$ cat src/rtl/l_stages_pkg.sv
// -----------------------------------------------------------------------------
// l_stages_pkg
//
// Shared definitions for the L-stage launch controller: the controller FSM
// state encoding and the default sizing constants used by l_stages_ctrl.
//
// Contents:
//   DEF_NUM_UNITS  default number of butterfly units driven
//   DEF_STAGE_W    default width of a stage index
//   DEF_CNT_W      default width of the stage-count input
//   state_t        controller state (IDLE must encode as zero)
// -----------------------------------------------------------------------------
package l_stages_pkg;

  localparam int DEF_NUM_UNITS = 4;
  localparam int DEF_STAGE_W   = 32;
  localparam int DEF_CNT_W     = 8;

  // IDLE is all-zeros so a freshly reset state register reads as idle.
  typedef enum logic [1:0] {
    ST_IDLE   = 2'd0,
    ST_LAUNCH = 2'd1,
    ST_WAIT   = 2'd2,
    ST_DONE   = 2'd3
  } state_t;

endpackage : l_stages_pkg

$ cat src/rtl/bf_launch_slot.sv
// -----------------------------------------------------------------------------
// bf_launch_slot
//
// Per-unit launch bookkeeping for one butterfly unit. Holds the "launched"
// and "finished" flags for the current stage, decodes the unit's start
// request from registered state only, and reports same-cycle accept and
// done-capture events so the controller can close a phase without waiting
// an extra cycle for the flags to update.
//
// Ports:
//   i_clk           clock, rising edge
//   i_rst           synchronous active-high reset
//   i_clear         clear both flags (new run or next stage)
//   i_launch_phase  controller is in LAUNCH (registered decode)
//   i_capture_en    controller is in LAUNCH or WAIT
//   i_bf_ready      unit ready (accepts a start this cycle)
//   i_bf_done       unit done pulse
//   o_bf_start      start request to the unit
//   o_accept_now    start accepted this cycle
//   o_captured_now  done counted this cycle
//   o_launched      launched flag (registered)
//   o_finished      finished flag (registered)
// -----------------------------------------------------------------------------
module bf_launch_slot (
  input  logic i_clk,
  input  logic i_rst,
  input  logic i_clear,
  input  logic i_launch_phase,
  input  logic i_capture_en,
  input  logic i_bf_ready,
  input  logic i_bf_done,
  output logic o_bf_start,
  output logic o_accept_now,
  output logic o_captured_now,
  output logic o_launched,
  output logic o_finished
);

  logic r_launched;
  logic r_finished;

  // Start comes only from registers, so it is glitch-free and independent
  // of the unit's own ready/done inputs.
  assign o_bf_start     = i_launch_phase & ~r_launched;
  assign o_accept_now   = o_bf_start & i_bf_ready;

  // A done only counts for a unit that is launched, or is being launched in
  // this very cycle; anything else is a stray pulse and is dropped.
  assign o_captured_now = i_capture_en & i_bf_done & (r_launched | o_accept_now);

  assign o_launched     = r_launched;
  assign o_finished     = r_finished;

  // NOTE: state registers use non-blocking assignment so every flop samples
  // the pre-edge values, independent of statement order.
  always_ff @(posedge i_clk) begin
    if (i_rst || i_clear) begin
      r_launched <= 1'b0;
      r_finished <= 1'b0;
    end else begin
      if (o_accept_now)   r_launched <= 1'b1;
      if (o_captured_now) r_finished <= 1'b1;
    end
  end

endmodule : bf_launch_slot

$ cat src/rtl/l_stages_ctrl.sv
// -----------------------------------------------------------------------------
// l_stages_ctrl
//
// Launch controller for the L-stage butterfly array. Accepts one ap_ctrl
// start carrying a base stage index and a stage count, then runs that many
// consecutive stages. In each stage every butterfly unit is started with a
// real start/ready handshake and its done pulse is collected; the next stage
// begins only once all units have finished. A single ap_done pulse marks the
// end of the last stage. A stage count of zero completes immediately.
//
// Parameters:
//   NUM_UNITS  number of butterfly units (>= 1)
//   STAGE_W    stage index width
//   CNT_W      stage count width
//
// Ports:
//   ap_clk       clock, rising edge
//   ap_rst       synchronous active-high reset
//   ap_start     run request, sampled only while idle
//   ap_ready     same as ap_done
//   ap_done      one-cycle completion pulse
//   ap_idle      high while idle
//   stage_base   first stage index, latched at start
//   stage_count  number of stages, latched at start
//   bf_stage     per-unit stage index (all slices carry the current stage)
//   bf_start     per-unit start request
//   bf_ready     per-unit ready (accepts start)
//   bf_done      per-unit done pulse
// -----------------------------------------------------------------------------
module l_stages_ctrl
  import l_stages_pkg::*;
#(
  parameter int NUM_UNITS = DEF_NUM_UNITS,
  parameter int STAGE_W   = DEF_STAGE_W,
  parameter int CNT_W     = DEF_CNT_W
) (
  input  logic                         ap_clk,
  input  logic                         ap_rst,
  input  logic                         ap_start,
  output logic                         ap_ready,
  output logic                         ap_done,
  output logic                         ap_idle,
  input  logic [STAGE_W-1:0]           stage_base,
  input  logic [CNT_W-1:0]             stage_count,
  output logic [NUM_UNITS*STAGE_W-1:0] bf_stage,
  output logic [NUM_UNITS-1:0]         bf_start,
  input  logic [NUM_UNITS-1:0]         bf_ready,
  input  logic [NUM_UNITS-1:0]         bf_done
);

  state_t             r_state;
  state_t             w_state_nxt;
  logic [STAGE_W-1:0] r_cur_stage;
  logic [CNT_W-1:0]   r_remaining;

  logic w_load;     // latch base/count at an accepted start
  logic w_advance;  // step to the next stage
  logic w_clear;    // clear all per-unit flags

  logic w_launch_phase;
  logic w_capture_en;

  logic [NUM_UNITS-1:0] w_accept_now;
  logic [NUM_UNITS-1:0] w_captured_now;
  logic [NUM_UNITS-1:0] w_launched;
  logic [NUM_UNITS-1:0] w_finished;

  logic w_all_launched;
  logic w_all_finished;

  assign w_launch_phase = (r_state == ST_LAUNCH);
  assign w_capture_en   = (r_state == ST_LAUNCH) || (r_state == ST_WAIT);

  // Include this cycle's events so a phase closes the same cycle its last
  // accept or done arrives.
  assign w_all_launched = &(w_launched | w_accept_now);
  assign w_all_finished = &(w_finished | w_captured_now);

  // ---------------------------------------------------------------------------
  // Per-unit launch slots and stage fan-out
  // ---------------------------------------------------------------------------
  for (genvar gi = 0; gi < NUM_UNITS; gi++) begin : g_slot
    bf_launch_slot u_slot (
      .i_clk          (ap_clk),
      .i_rst          (ap_rst),
      .i_clear        (w_clear),
      .i_launch_phase (w_launch_phase),
      .i_capture_en   (w_capture_en),
      .i_bf_ready     (bf_ready[gi]),
      .i_bf_done      (bf_done[gi]),
      .o_bf_start     (bf_start[gi]),
      .o_accept_now   (w_accept_now[gi]),
      .o_captured_now (w_captured_now[gi]),
      .o_launched     (w_launched[gi]),
      .o_finished     (w_finished[gi])
    );

    assign bf_stage[gi*STAGE_W +: STAGE_W] = r_cur_stage;
  end

  // ---------------------------------------------------------------------------
  // FSM next-state / control decode
  // ---------------------------------------------------------------------------
  // NOTE: every signal driven here gets a default first, so no path through
  // the case statement can leave one unassigned and infer a latch.
  always_comb begin
    w_state_nxt = r_state;
    w_load      = 1'b0;
    w_advance   = 1'b0;
    w_clear     = 1'b0;

    case (r_state)
      ST_IDLE: begin
        if (ap_start) begin
          w_load      = 1'b1;
          w_clear     = 1'b1;
          w_state_nxt = (stage_count == '0) ? ST_DONE : ST_LAUNCH;
        end
      end

      ST_LAUNCH: begin
        if (w_all_launched) w_state_nxt = ST_WAIT;
      end

      ST_WAIT: begin
        if (w_all_finished) begin
          // remaining is at least 1 here; it is never stepped below 1.
          if (r_remaining > CNT_W'(1)) begin
            w_advance   = 1'b1;
            w_clear     = 1'b1;
            w_state_nxt = ST_LAUNCH;
          end else begin
            w_state_nxt = ST_DONE;
          end
        end
      end

      ST_DONE: begin
        w_state_nxt = ST_IDLE;
      end

      default: begin
        w_state_nxt = ST_IDLE;
      end
    endcase
  end

  // ---------------------------------------------------------------------------
  // State, stage index and remaining-count registers
  // ---------------------------------------------------------------------------
  always_ff @(posedge ap_clk) begin
    if (ap_rst) begin
      r_state     <= ST_IDLE;
      r_cur_stage <= '0;
      r_remaining <= '0;
    end else begin
      r_state <= w_state_nxt;
      if (w_load) begin
        r_cur_stage <= stage_base;
        r_remaining <= stage_count;
      end else if (w_advance) begin
        // Stage index wraps silently modulo 2^STAGE_W.
        r_cur_stage <= r_cur_stage + STAGE_W'(1);
        r_remaining <= r_remaining - CNT_W'(1);
      end
    end
  end

  // ---------------------------------------------------------------------------
  // ap_ctrl outputs, decoded from the state register
  // ---------------------------------------------------------------------------
  assign ap_done  = (r_state == ST_DONE);
  assign ap_ready = ap_done;
  assign ap_idle  = (r_state == ST_IDLE);

endmodule : l_stages_ctrl

$ cat config.mk
export PLATFORM = ihp-sg13g2
export DESIGN_NAME = l_stages_ctrl
export DESIGN_NICKNAME = d
export VERILOG_FILES = /design/src/rtl/l_stages_pkg.sv /design/src/rtl/bf_launch_slot.sv /design/src/rtl/l_stages_ctrl.sv
export SDC_FILE = /design/constraint.sdc
export NUM_CORES = 1
export LEC_CHECK = 0
export BUFFER_PORTS_ARGS = -buffer_cell sg13g2_buf_4
export CAP_MARGIN = 25
export CORE_AREA = 18 18 139 142
export DETAILED_ROUTE_END_ITERATION = 6
export DIE_AREA = 0 0 157 160
export HOLD_SLACK_MARGIN = 0.02
export PLACE_DENSITY = 0.78
export SLEW_MARGIN = 20
export SYNTH_ARGS = -nofsm -noshare
export SYNTH_HDL_FRONTEND = slang
export SYNTH_SLANG_ARGS = --single-unit
$ cat constraint.sdc
create_clock -name ap_clk -period 1.6 [get_ports ap_clk]
set_input_delay 0.08 -clock ap_clk [delete_from_list [all_inputs] [get_ports ap_clk]]
set_output_delay 0.08 -clock ap_clk [all_outputs]
set_load 0.01 [all_outputs]
* After elaboration in Yosys (flattened, before gate mapping)
Cells that the tools add are included.
Word-level totals: bits in registers 50, output and inout bits 135, logic and storage cells 70
Operators by class: add/subtract/negate cells 2, magnitude comparators 1, equal/unequal tests 6, muxes and demuxes 16, bitwise gates (word level) 26, reduce and logical (&&, ||, !) cells 8
Operators with widths (number):
- two-way mux 32 bit | 2
- adder 32 x 1 -> 32 bit, second input constant | 1
- bitwise AND 1 bit | 16
- two-way mux 8 bit | 2
- two-way mux 2 bit | 5
- greater-than comparator 8 x 1 -> 1 bit, second input constant | 1
- logical NOT 8 bit | 1
- OR 4 bit | 2
- case mux 2 bit (4 select lines) | 1
- AND reduction 4 bit | 2
- subtractor 8 x 1 -> 8 bit, second input constant | 1
- != test 2 bit, second input constant | 3
- two-way mux 1 bit | 5
- == test 2 bit, second input constant | 2
- NOT 1 bit | 4
- OR 1 bit | 4
- AND reduction 3 bit | 1
- == test 2 x 1 -> 1 bit, second input constant | 1
- logical NOT 2 bit | 1
- logical OR 1 bit | 2
- case mux 1 bit (2 select lines) | 1
- nonzero test 2 bit | 1

* Logic depth before layout (Yosys ltp)
Gate-level depths: netlist of the first run.
depth after elaboration 11, depth in mapped cells 9, gate-level depth less buffers 6

* Hierarchy
A second synthesis of the first run with hierarchy kept.
Second synthesis, totals: cell total of the unflattened synthesis 471, area total of the unflattened synthesis 6317.3 um^2
Modules (own cells, without submodules):
- l_stages_ctrl | instances 1, cells each 419, area an instance 5533.5 um^2, sequential area each 2057.5 um^2
- bf_launch_slot | instances 4, cells each 13, area an instance 196.0 um^2, sequential area each 98.0 um^2

* Worst setup path after synthesis of the first run
Ideal clock, no wire load.
path type flip-flop to flip-flop, start reg r_cur_stage[0], end reg r_cur_stage[29], data arrival time 1457 ps, required time 1481 ps, slack 24 ps, cell stages (with the launch flop) 9, buffers on the path 2, cells stage by stage dfrbpq_1 nand4_1 nor4_2 nand3_1 buf_4 or4_1 buf_4 or2_1 a21o_1
Between the ends: word-level cells in the longest chain between the ends 3
Ends and longest elaborated chain:
- start: declaration | RTL line l_stages_ctrl.sv:53 | logic [STAGE_W-1:0] r_cur_stage;
- start signal: assignment | RTL line l_stages_ctrl.sv:159 | r_cur_stage <= stage_base;
- start signal: assignment | RTL line l_stages_ctrl.sv:163 | r_cur_stage <= r_cur_stage + STAGE_W'(1);
- adder 32 x 1 -> 32 bit | RTL line l_stages_ctrl.sv:163
- two-way mux 32 bit | RTL line l_stages_ctrl.sv:161 | end else if (w_advance) begin
- two-way mux 32 bit | RTL line l_stages_ctrl.sv:158 | if (w_load) begin
No other way between the ends. The select of a mux whose other input is x is not followed. A chain may end at the register's enable or synchronous reset.

* Worst setup path after layout of the first run
start reg r_state[1], end reg r_cur_stage[10]
Between the ends: word-level cells in the longest chain between the ends 10, elaborated cells on any way between the ends 31, those cells by class eq/ne: 2; mux: 4; bitwise: 21; reduce/logical: 4
Ends and longest elaborated chain:
- start: declaration | RTL line l_stages_ctrl.sv:51 | state_t r_state;
- start signal: assignment | RTL line l_stages_ctrl.sv:157 | r_state <= w_state_nxt;
- == test 2 x 1 -> 1 bit | RTL line l_stages_ctrl.sv:71, l_stages_ctrl.sv:72
- bitwise AND 1 bit | RTL line bf_launch_slot.sv:44 | assign o_bf_start = i_launch_phase & ~r_launched;
- bitwise AND 1 bit | RTL line bf_launch_slot.sv:45 | assign o_accept_now = o_bf_start & i_bf_ready;
- OR 1 bit | RTL line bf_launch_slot.sv:49 | assign o_captured_now = i_capture_en & i_bf_done & (r_launched | o_accept_now);
- bitwise AND 1 bit | RTL line bf_launch_slot.sv:49
- OR 4 bit | RTL line l_stages_ctrl.sv:77 | assign w_all_finished = &(w_finished | w_captured_now);
- AND reduction 4 bit | RTL line l_stages_ctrl.sv:77
- two-way mux 1 bit | RTL line l_stages_ctrl.sv:126 | if (w_all_finished) begin
- two-way mux 1 bit | RTL line l_stages_ctrl.sv:112 | case (r_state)
- nonzero test 2 bit (no source line)
Several ways; a longest one is shown, not always the timed one.

==> metrics.txt, run 1 <==
# TYPE chip_impl_metric gauge
chip_impl_info{name="status",value="completed"} 1
chip_impl_info{name="largest_delay_share_family_worst_path",value="simple AND/OR/NAND/NOR gates"} 1
chip_impl_metric{name="detailedPlacementHpwl",unit="microns"} 14900
chip_impl_metric{name="required",unit="ns"} 1.71
chip_impl_info{name="crit_slowest_cell",value="sg13g2_dfrbpq_2"} 1
chip_impl_metric{name="nFillCells",unit=""} 712
chip_impl_metric{name="initial_antenna_violation_count",unit=""} 0
chip_impl_metric{name="postRouteAntennaNets",unit=""} 0
chip_impl_metric{name="core_region_area",unit="sq um"} 14600
chip_impl_metric{name="totalNegativeSetupSlack",unit="ns"} 0
chip_impl_info{name="synth.largest_area_cell",value="sg13g2_dfrbpq_1"} 1
chip_impl_info{name="rr_startpoint",value="r_state[1]"} 1
chip_impl_metric{name="post_route_cells_drive_above_1_share",unit="%"} 31.7
chip_impl_metric{name="port_buffers",unit=""} 185
chip_impl_metric{name="vias_per_cell",unit=""} 5.66
chip_impl_metric{name="max-cap-violations",unit=""} 0
chip_impl_metric{name="r2r_cells",unit=""} 8
chip_impl_info{name="worst_setup_path_type",value="reg2reg"} 1
chip_impl_metric{name="pin_count",unit=""} 186
chip_impl_metric{name="critical-path-max-stage-delay",unit="ns"} 0.22
chip_impl_metric{name="total_power",unit="mW"} 3.66
chip_impl_metric{name="skew",unit="ns"} 0.0104
chip_impl_metric{name="final_period_minus_worst_setup_slack",unit="ns"} 1.49
chip_impl_metric{name="max-slew-margin-rel",unit="%"} 84.3
chip_impl_info{name="whs_endpoint",value="g_slot[1].u_slot.o_launched"} 1
chip_impl_metric{name="latest_clock_arrival_within_the_worst_skew_pair",unit="ns"} 0.24
chip_impl_metric{name="grt_overflow_total",unit=""} 0
chip_impl_metric{name="synth_seq_cells",unit=""} 50
chip_impl_info{name="endpoint_kind",value="flip-flop"} 1
chip_impl_metric{name="numClockSinks",unit=""} 50
chip_impl_metric{name="floorplan.die_area",unit="sq um"} 25100
chip_impl_metric{name="final.hold.worst_slack",unit="ns"} 0.0320
chip_impl_metric{name="fanout_violations",unit=""} 0
chip_impl_metric{name="worst-path-buf-inv",unit=""} 2
chip_impl_metric{name="post_synth_inst_count",unit=""} 492
chip_impl_metric{name="floorplan.initialDensity",unit="%"} 44.3
chip_impl_metric{name="detailroute.via_count",unit=""} 3943
chip_impl_metric{name="finalWeightedCongestion",unit=""} 0.520
chip_impl_metric{name="synth_area",unit="sq um"} 6460
chip_impl_info{name="cts_tree",value="built"} 1
chip_impl_metric{name="min_path_cells",unit=""} 3
chip_impl_metric{name="place_worst_setup_slack",unit="ns"} 0.0331
chip_impl_metric{name="setup_violations",unit=""} 0
chip_impl_metric{name="synth_seq_area_share",unit="%"} 37.9
chip_impl_metric{name="antenna-diode-count",unit=""} 0
chip_impl_metric{name="clk_pin_slew_worst_paths",unit="ns"} 0.05
chip_impl_metric{name="drtPass1Iterations",unit=""} 5
chip_impl_info{name="post-synth-top-count-cell",value="sg13g2_buf_1"} 1
chip_impl_info{name="worst_flop_to_flop_path_endpoint",value="r_cur_stage[10]"} 1
chip_impl_info{name="hp-start",value="bf_ready[1]"} 1
chip_impl_info{name="synth.top_cells.by_count",value="119 x sg13g2_buf_1, 50 x sg13g2_dfrbpq_1, 46 x sg13g2_a21oi_1"} 1
chip_impl_metric{name="drc",unit=""} 0
chip_impl_metric{name="clock_path_buffers",unit=""} 2
chip_impl_metric{name="depth_of_the_cts_h_tree",unit=""} 3
chip_impl_metric{name="max_clock_freq",unit="MHz"} 672
chip_impl_info{name="synth_flop_cell",value="sg13g2_dfrbpq_1"} 1
chip_impl_metric{name="grt_util_all_layers",unit="%"} 9.45
chip_impl_info{name="cts_root_buffer",value="sg13g2_buf_4"} 1
chip_impl_metric{name="yosysUniqueCellTypes",unit=""} 30
chip_impl_metric{name="taps",unit=""} 0
chip_impl_metric{name="grt_first_pass_wirelength",unit="microns"} 27400
chip_impl_metric{name="yosysWarningCount",unit=""} 1
chip_impl_metric{name="maximum_number_of_pins_on_one_net_before_global_route_repair",unit=""} 9
chip_impl_metric{name="critPathArrivalTime",unit="ns"} 1.60
chip_impl_metric{name="final_max_slew_viol_count",unit=""} 0
chip_impl_info{name="min_path_type",value="in2reg"} 1
chip_impl_metric{name="fin_crit_sh",unit="%"} 93.0
chip_impl_info{name="rsz_0062_raised_after_global_routing",value="no"} 1
chip_impl_info{name="cp-start-kind",value="flip-flop"} 1
chip_impl_info{name="synthTopCellsByArea",value="sg13g2_dfrbpq_1 38%, sg13g2_buf_1 13%, sg13g2_a21oi_1 6.5%"} 1
chip_impl_metric{name="power.ir.vdd_worst",unit="uV"} 4330
chip_impl_metric{name="syn_avg_cell_area",unit="sq um"} 13.1
chip_impl_metric{name="finalWirelength",unit="microns"} 18200
chip_impl_metric{name="total_leakage_power",unit="nW"} 398
chip_impl_metric{name="number_of_placement_rows",unit=""} 32
chip_impl_metric{name="wl_per_cell",unit="microns"} 26.1
chip_impl_info{name="timing.critical_path.cells",value="xor2_1 > a221oi_1 > or2_2 > buf_4 > buf_1 > nor4_2 > xnor2_1 > a21oi_1"} 1
chip_impl_metric{name="cp_max_fo",unit=""} 8
chip_impl_metric{name="number_of_buffers_created_by_cts",unit=""} 9
chip_impl_metric{name="final_net_count",unit=""} 744
chip_impl_metric{name="die_w",unit="microns"} 157
chip_impl_metric{name="hold_viol_final",unit=""} 0
chip_impl_metric{name="r2r_setup_slack",unit="ns"} 0.11
chip_impl_metric{name="drt_iter0_markers",unit=""} 219
chip_impl_metric{name="power_per_cell_area",unit="nW/um^2"} 385
chip_impl_metric{name="worst_pin_slew",unit="ns"} 0.394
chip_impl_metric{name="final.setup.worst_slack",unit="ns"} 0.112
chip_impl_metric{name="syn2layout_area_growth",unit="%"} 47.2
chip_impl_metric{name="post_synth_top_area_share",unit="%"} 37.9
chip_impl_metric{name="first_global_vias",unit=""} 3938
chip_impl_metric{name="die_height",unit="microns"} 160
[kinds of logic after synthesis]
| group | count (synthesis) | synth area share (%) |
|---|---|---|
| DFF | 50 | 37.9 |
| buffers and inverters | 138 | 15.6 |
| AOI/OAI and AO/OA | 103 | 15.6 |
| xor gates and xnor gates | 17 | 3.82 |
| other | 1 | 0.112 |
| muxes | 1 | 0.281 |
| and+or+nand+nor | 182 | 26.6 |
[through the flow]
stage,cell area [sq um],instances,utilization [%]
after global placement,9100,672,62.4
final,9500,697,65.2
after floorplan,6810,541,-
after global routing,9500,697,65.2
after CTS,9340,691,64.1
after detailed placement,9100,672,62.4
[tightest hold or removal path: stages]
cell and delay, ns:
sg13g2_buf_4 0.06, sg13g2_a21oi_1 0.06, sg13g2_nor2_1 0.03
[worst max-delay path by stage]
stage	from	end	slack, ns	cells past startpoint
floorplan	r_cur_stage[0]	r_cur_stage[29]	0.02	8
global placement	r_state[1]	r_cur_stage[3]	0.09	8
detailed placement	r_state[1]	r_cur_stage[4]	0.03	8
CTS	r_state[1]	r_cur_stage[12]	0.01	8
global route	r_state[1]	r_cur_stage[4]	0.001	8
finish	r_state[1]	r_cur_stage[10]	0.11	8
[report_power, final]
group | switching [mW] | internal, mW
clock | 0.288 | 0.219
sequential | 0.0975 | 1.87
combinational | 0.578 | 0.608
[cells in the final DEF (no fill, tap or decap), types with 19 or more instances in the layout]
cell type / n
sg13g2_nand3_1: 19
sg13g2_nor2_1: 28
sg13g2_buf_4: 198
sg13g2_buf_1: 67
sg13g2_o21ai_1: 39
sg13g2_tiehi: 50
sg13g2_nand2_1: 23
sg13g2_dfrbpq_1: 49
sg13g2_a21oi_1: 46
sg13g2_nor3_1: 22
[layer usage]
| metal | track usage, % | routed length [microns] |
|---|---|---|
| Metal2 | 24.3 | 9640 |
| Metal3 | 14.2 | 7760 |
| Metal4 | 0.302 | 790 |
| Metal5 | 0 | 8 |
[sequential cells by signal (all words and copies together), names as in the netlist]
register,flops
g_slot.u_slot.o_finished,4
r_state,2
r_cur_stage,32
r_remaining,8
g_slot.u_slot.o_launched,4
[area by class of cell]
class                           instances  area, sq um  share of cell area, %
Sequential cell                        50         2450                   25.8
Tie cell                               50          363                   3.82
Timing Repair Buffer                  267         3360                   35.3
Clock buffer                            9          131                   1.37
Clock inverter                          6         32.7                  0.344
Multi-Input combinational cell        303         3100                   32.6
Inverter                               12         65.3                  0.687
[what timing repair did]
item                       4_1_cts  5_1_grt
hold buffers                     4        0
setup buffers                    0        6
setup endpoints to repair        1       36
gates resized for setup          1       16
cloned                           0        0
hold endpoints to repair         5        0
pin swaps                        0        5
Power figures use the tool's default switching activity.
==> run 2, diff against run 1 <==
Clock period 1.6 ns to 1.33 ns, I/O delays scaled along.
==> metrics.txt, run 2 (same netlist as run 1, synthesis figures left out) <==
# TYPE chip_impl_metric gauge
chip_impl_info{name="status",value="complete, but fails checks"} 1
chip_impl_info{name="violations",value="setup timing"} 1
chip_impl_metric{name="postRouteAntennaNets",unit=""} 0
chip_impl_metric{name="worst_pin_slew",unit="ns"} 0.327
chip_impl_metric{name="setup_violations",unit=""} 41
chip_impl_metric{name="max-slew-margin-rel",unit="%"} 87.0
chip_impl_metric{name="place_worst_setup_slack",unit="ns"} -0.180
chip_impl_info{name="final_common_cell",value="sg13g2_buf_4"} 1
chip_impl_metric{name="total_power",unit="mW"} 4.55
chip_impl_metric{name="grt_util_all_layers",unit="%"} 10.0
chip_impl_info{name="cts_tree",value="built"} 1
chip_impl_metric{name="detailedPlacementHpwl",unit="microns"} 15400
chip_impl_info{name="layout.cells.most_common_list",value="202 x sg13g2_buf_4, 94 x sg13g2_buf_1, 50 x sg13g2_tiehi, 43 x sg13g2_dfrbpq_1"} 1
chip_impl_metric{name="antenna-diode-count",unit=""} 0
chip_impl_metric{name="die_height",unit="microns"} 160
chip_impl_metric{name="power_per_cell_area",unit="nW/um^2"} 429
chip_impl_metric{name="cp_max_fo",unit=""} 4
chip_impl_metric{name="total_leakage_power",unit="nW"} 348
chip_impl_metric{name="clk_pin_slew_worst_paths",unit="ns"} 0.05
chip_impl_metric{name="drc",unit=""} 0
chip_impl_metric{name="detailroute.via_count",unit=""} 4226
chip_impl_metric{name="seqCellArea",unit="sq um"} 2460
chip_impl_metric{name="max-cap-violations",unit=""} 0
chip_impl_metric{name="number_of_buffers_created_by_cts",unit=""} 9
chip_impl_metric{name="core_region_area",unit="sq um"} 14600
chip_impl_info{name="critical_path.most_common_cell",value="sg13g2_o21ai_1"} 1
chip_impl_metric{name="post_route_cells_drive_above_1_share",unit="%"} 38.1
chip_impl_info{name="cp-start-kind",value="flip-flop"} 1
chip_impl_metric{name="finalNonFillerCells",unit=""} 755
chip_impl_metric{name="final_net_count",unit=""} 802
chip_impl_metric{name="grt_first_pass_wirelength",unit="microns"} 28800
chip_impl_info{name="timing.critical_path.cells",value="xor2_1 > a221oi_1 > or2_2 > buf_8 > or4_1 > buf_4 > o21ai_1 > o21ai_1"} 1
chip_impl_info{name="rsz_0062_raised_after_global_routing",value="yes"} 1
chip_impl_metric{name="placedCellCount",unit=""} 707
chip_impl_metric{name="numClockSinks",unit=""} 50
chip_impl_metric{name="number_of_placement_rows",unit=""} 32
chip_impl_metric{name="max_clock_freq",unit="MHz"} 687
chip_impl_info{name="endpoint_kind",value="flip-flop"} 1
chip_impl_metric{name="skew",unit="ns"} 0.00615
chip_impl_metric{name="nFillCells",unit=""} 660
chip_impl_metric{name="power.ir.vdd_worst",unit="uV"} 7030
chip_impl_metric{name="max_reg_flops",unit=""} 32
chip_impl_metric{name="floorplan.initialDensity",unit="%"} 44.3
chip_impl_metric{name="fanout_violations",unit=""} 0
chip_impl_metric{name="final_max_slew_viol_count",unit=""} 0
chip_impl_metric{name="post-route-cell-area",unit="sq um"} 10600
chip_impl_metric{name="pin_count",unit=""} 186
chip_impl_metric{name="multi_input_comb_area",unit="sq um"} 3360
chip_impl_metric{name="drt_iter0_markers",unit=""} 341
chip_impl_info{name="top_register",value="r_cur_stage"} 1
chip_impl_metric{name="first_global_vias",unit=""} 4173
chip_impl_metric{name="final_period_minus_worst_setup_slack",unit="ns"} 1.46
chip_impl_info{name="crit_slowest_cell",value="sg13g2_or4_1"} 1
chip_impl_info{name="cts_root_buffer",value="sg13g2_buf_4"} 1
chip_impl_metric{name="final.setup.worst_slack",unit="ns"} -0.125
chip_impl_metric{name="wl_per_cell",unit="microns"} 26.9
chip_impl_info{name="top_regs",value="r_cur_stage x32, r_remaining x8"} 1
chip_impl_metric{name="maximum_number_of_pins_on_one_net_before_global_route_repair",unit=""} 9
chip_impl_metric{name="taps",unit=""} 0
chip_impl_metric{name="min_path_cells",unit=""} 3
chip_impl_metric{name="vias_per_cell",unit=""} 5.60
chip_impl_info{name="worst_setup_path_type",value="reg2reg"} 1
chip_impl_info{name="min_path_type",value="in2reg"} 1
chip_impl_metric{name="drtPass1Iterations",unit=""} 5
chip_impl_metric{name="initial_antenna_violation_count",unit=""} 0
chip_impl_metric{name="syn2layout_area_growth",unit="%"} 64.3
chip_impl_metric{name="hold_viol_final",unit=""} 0
chip_impl_metric{name="floorplan.die_area",unit="sq um"} 25100
chip_impl_metric{name="grt_overflow_total",unit=""} 0
chip_impl_metric{name="depth_of_the_cts_h_tree",unit=""} 3
chip_impl_metric{name="place_area",unit="sq um"} 9440
chip_impl_metric{name="fin_crit_sh",unit="%"} 109
chip_impl_metric{name="finalWeightedCongestion",unit=""} 0.525
chip_impl_metric{name="port_buffers",unit=""} 185
chip_impl_metric{name="finalWirelength",unit="microns"} 20300
chip_impl_metric{name="critical-path-max-stage-delay",unit="ns"} 0.24
chip_impl_metric{name="latest_clock_arrival_within_the_worst_skew_pair",unit="ns"} 0.24
chip_impl_metric{name="required",unit="ns"} 1.44
chip_impl_metric{name="critPathArrivalTime",unit="ns"} 1.57
chip_impl_metric{name="clock_path_buffers",unit=""} 2
chip_impl_metric{name="r2r_cells",unit=""} 8
chip_impl_metric{name="die_w",unit="microns"} 157
chip_impl_metric{name="totalNegativeSetupSlack",unit="ns"} -2.99
[run 2: what timing repair did]
item,in CTS,in global routing
hold endpoints to repair,7,2
setup buffers,13,11
hold buffers,7,2
resized for setup,34,55
pin swaps,18,49
endpoints found under the setup margin,46,49
[run 2: layout make-up]
class,instances,area share [%]
timing repair buffer,325,39.5
multi-input combinational,303,31.7
sequential,50,23.2
tie,50,3.42
clock buffer,9,1.23
inverter,12,0.616
clock inverter,6,0.308
[run 2: metrics by stage]
stage / util (%) / hold slack (ns)
after floorplan: - / 0.162
after CTS: 69.1 / 0.0244
after global routing: 72.8 / 0.0199
after detailed placement: 64.8 / 0.227
final: 72.8 / 0.0373
after global placement: 64.8 / 0.220
[run 2: power by group]
| group | internal (mW) | total (mW) | switching, mW |
|---|---|---|---|
| logic | 0.813 | 1.61 | 0.796 |
| clock network | 0.263 | 0.613 | 0.350 |
| registers | 2.25 | 2.33 | 0.0795 |
| total | 3.33 | 4.55 | 1.23 |
[run 2: path summary, 6_finish.rpt]
| check | endpoint | slack, ns | from |
|---|---|---|---|
| worst max-delay path | r_cur_stage[31] | -0.13 | r_state[1] |
| worst min-delay path | r_cur_stage[8] | 0.04 | stage_base[8] |
| worst max register to register | r_cur_stage[31] | -0.13 | r_state[1] |
| worst min register to register | g_slot[2].u_slot.o_launched | 0.33 | g_slot[2].u_slot.o_launched |
[run 2: per-layer routing]
| layer | vias up | GRT usage (%) | wire [microns] |
|---|---|---|---|
| Metal5 | - | 0 | 27 |
| Metal4 | 5 | 0.355 | 948 |
| Metal3 | 165 | 14.7 | 8260 |
| Metal2 | 1907 | 26.3 | 11000 |
| Metal1 | 2149 | - | - |
[run 2: critical path, delay by kind of cell (launching register included)]
kind                      cells  cell delay (ns)
xor gates and xnor gates      1             0.16
DFF                           1             0.22
AOI/OAI and AO/OA             3             0.30
and+or+nand+nor               2             0.45
buffers and inverters         2             0.21
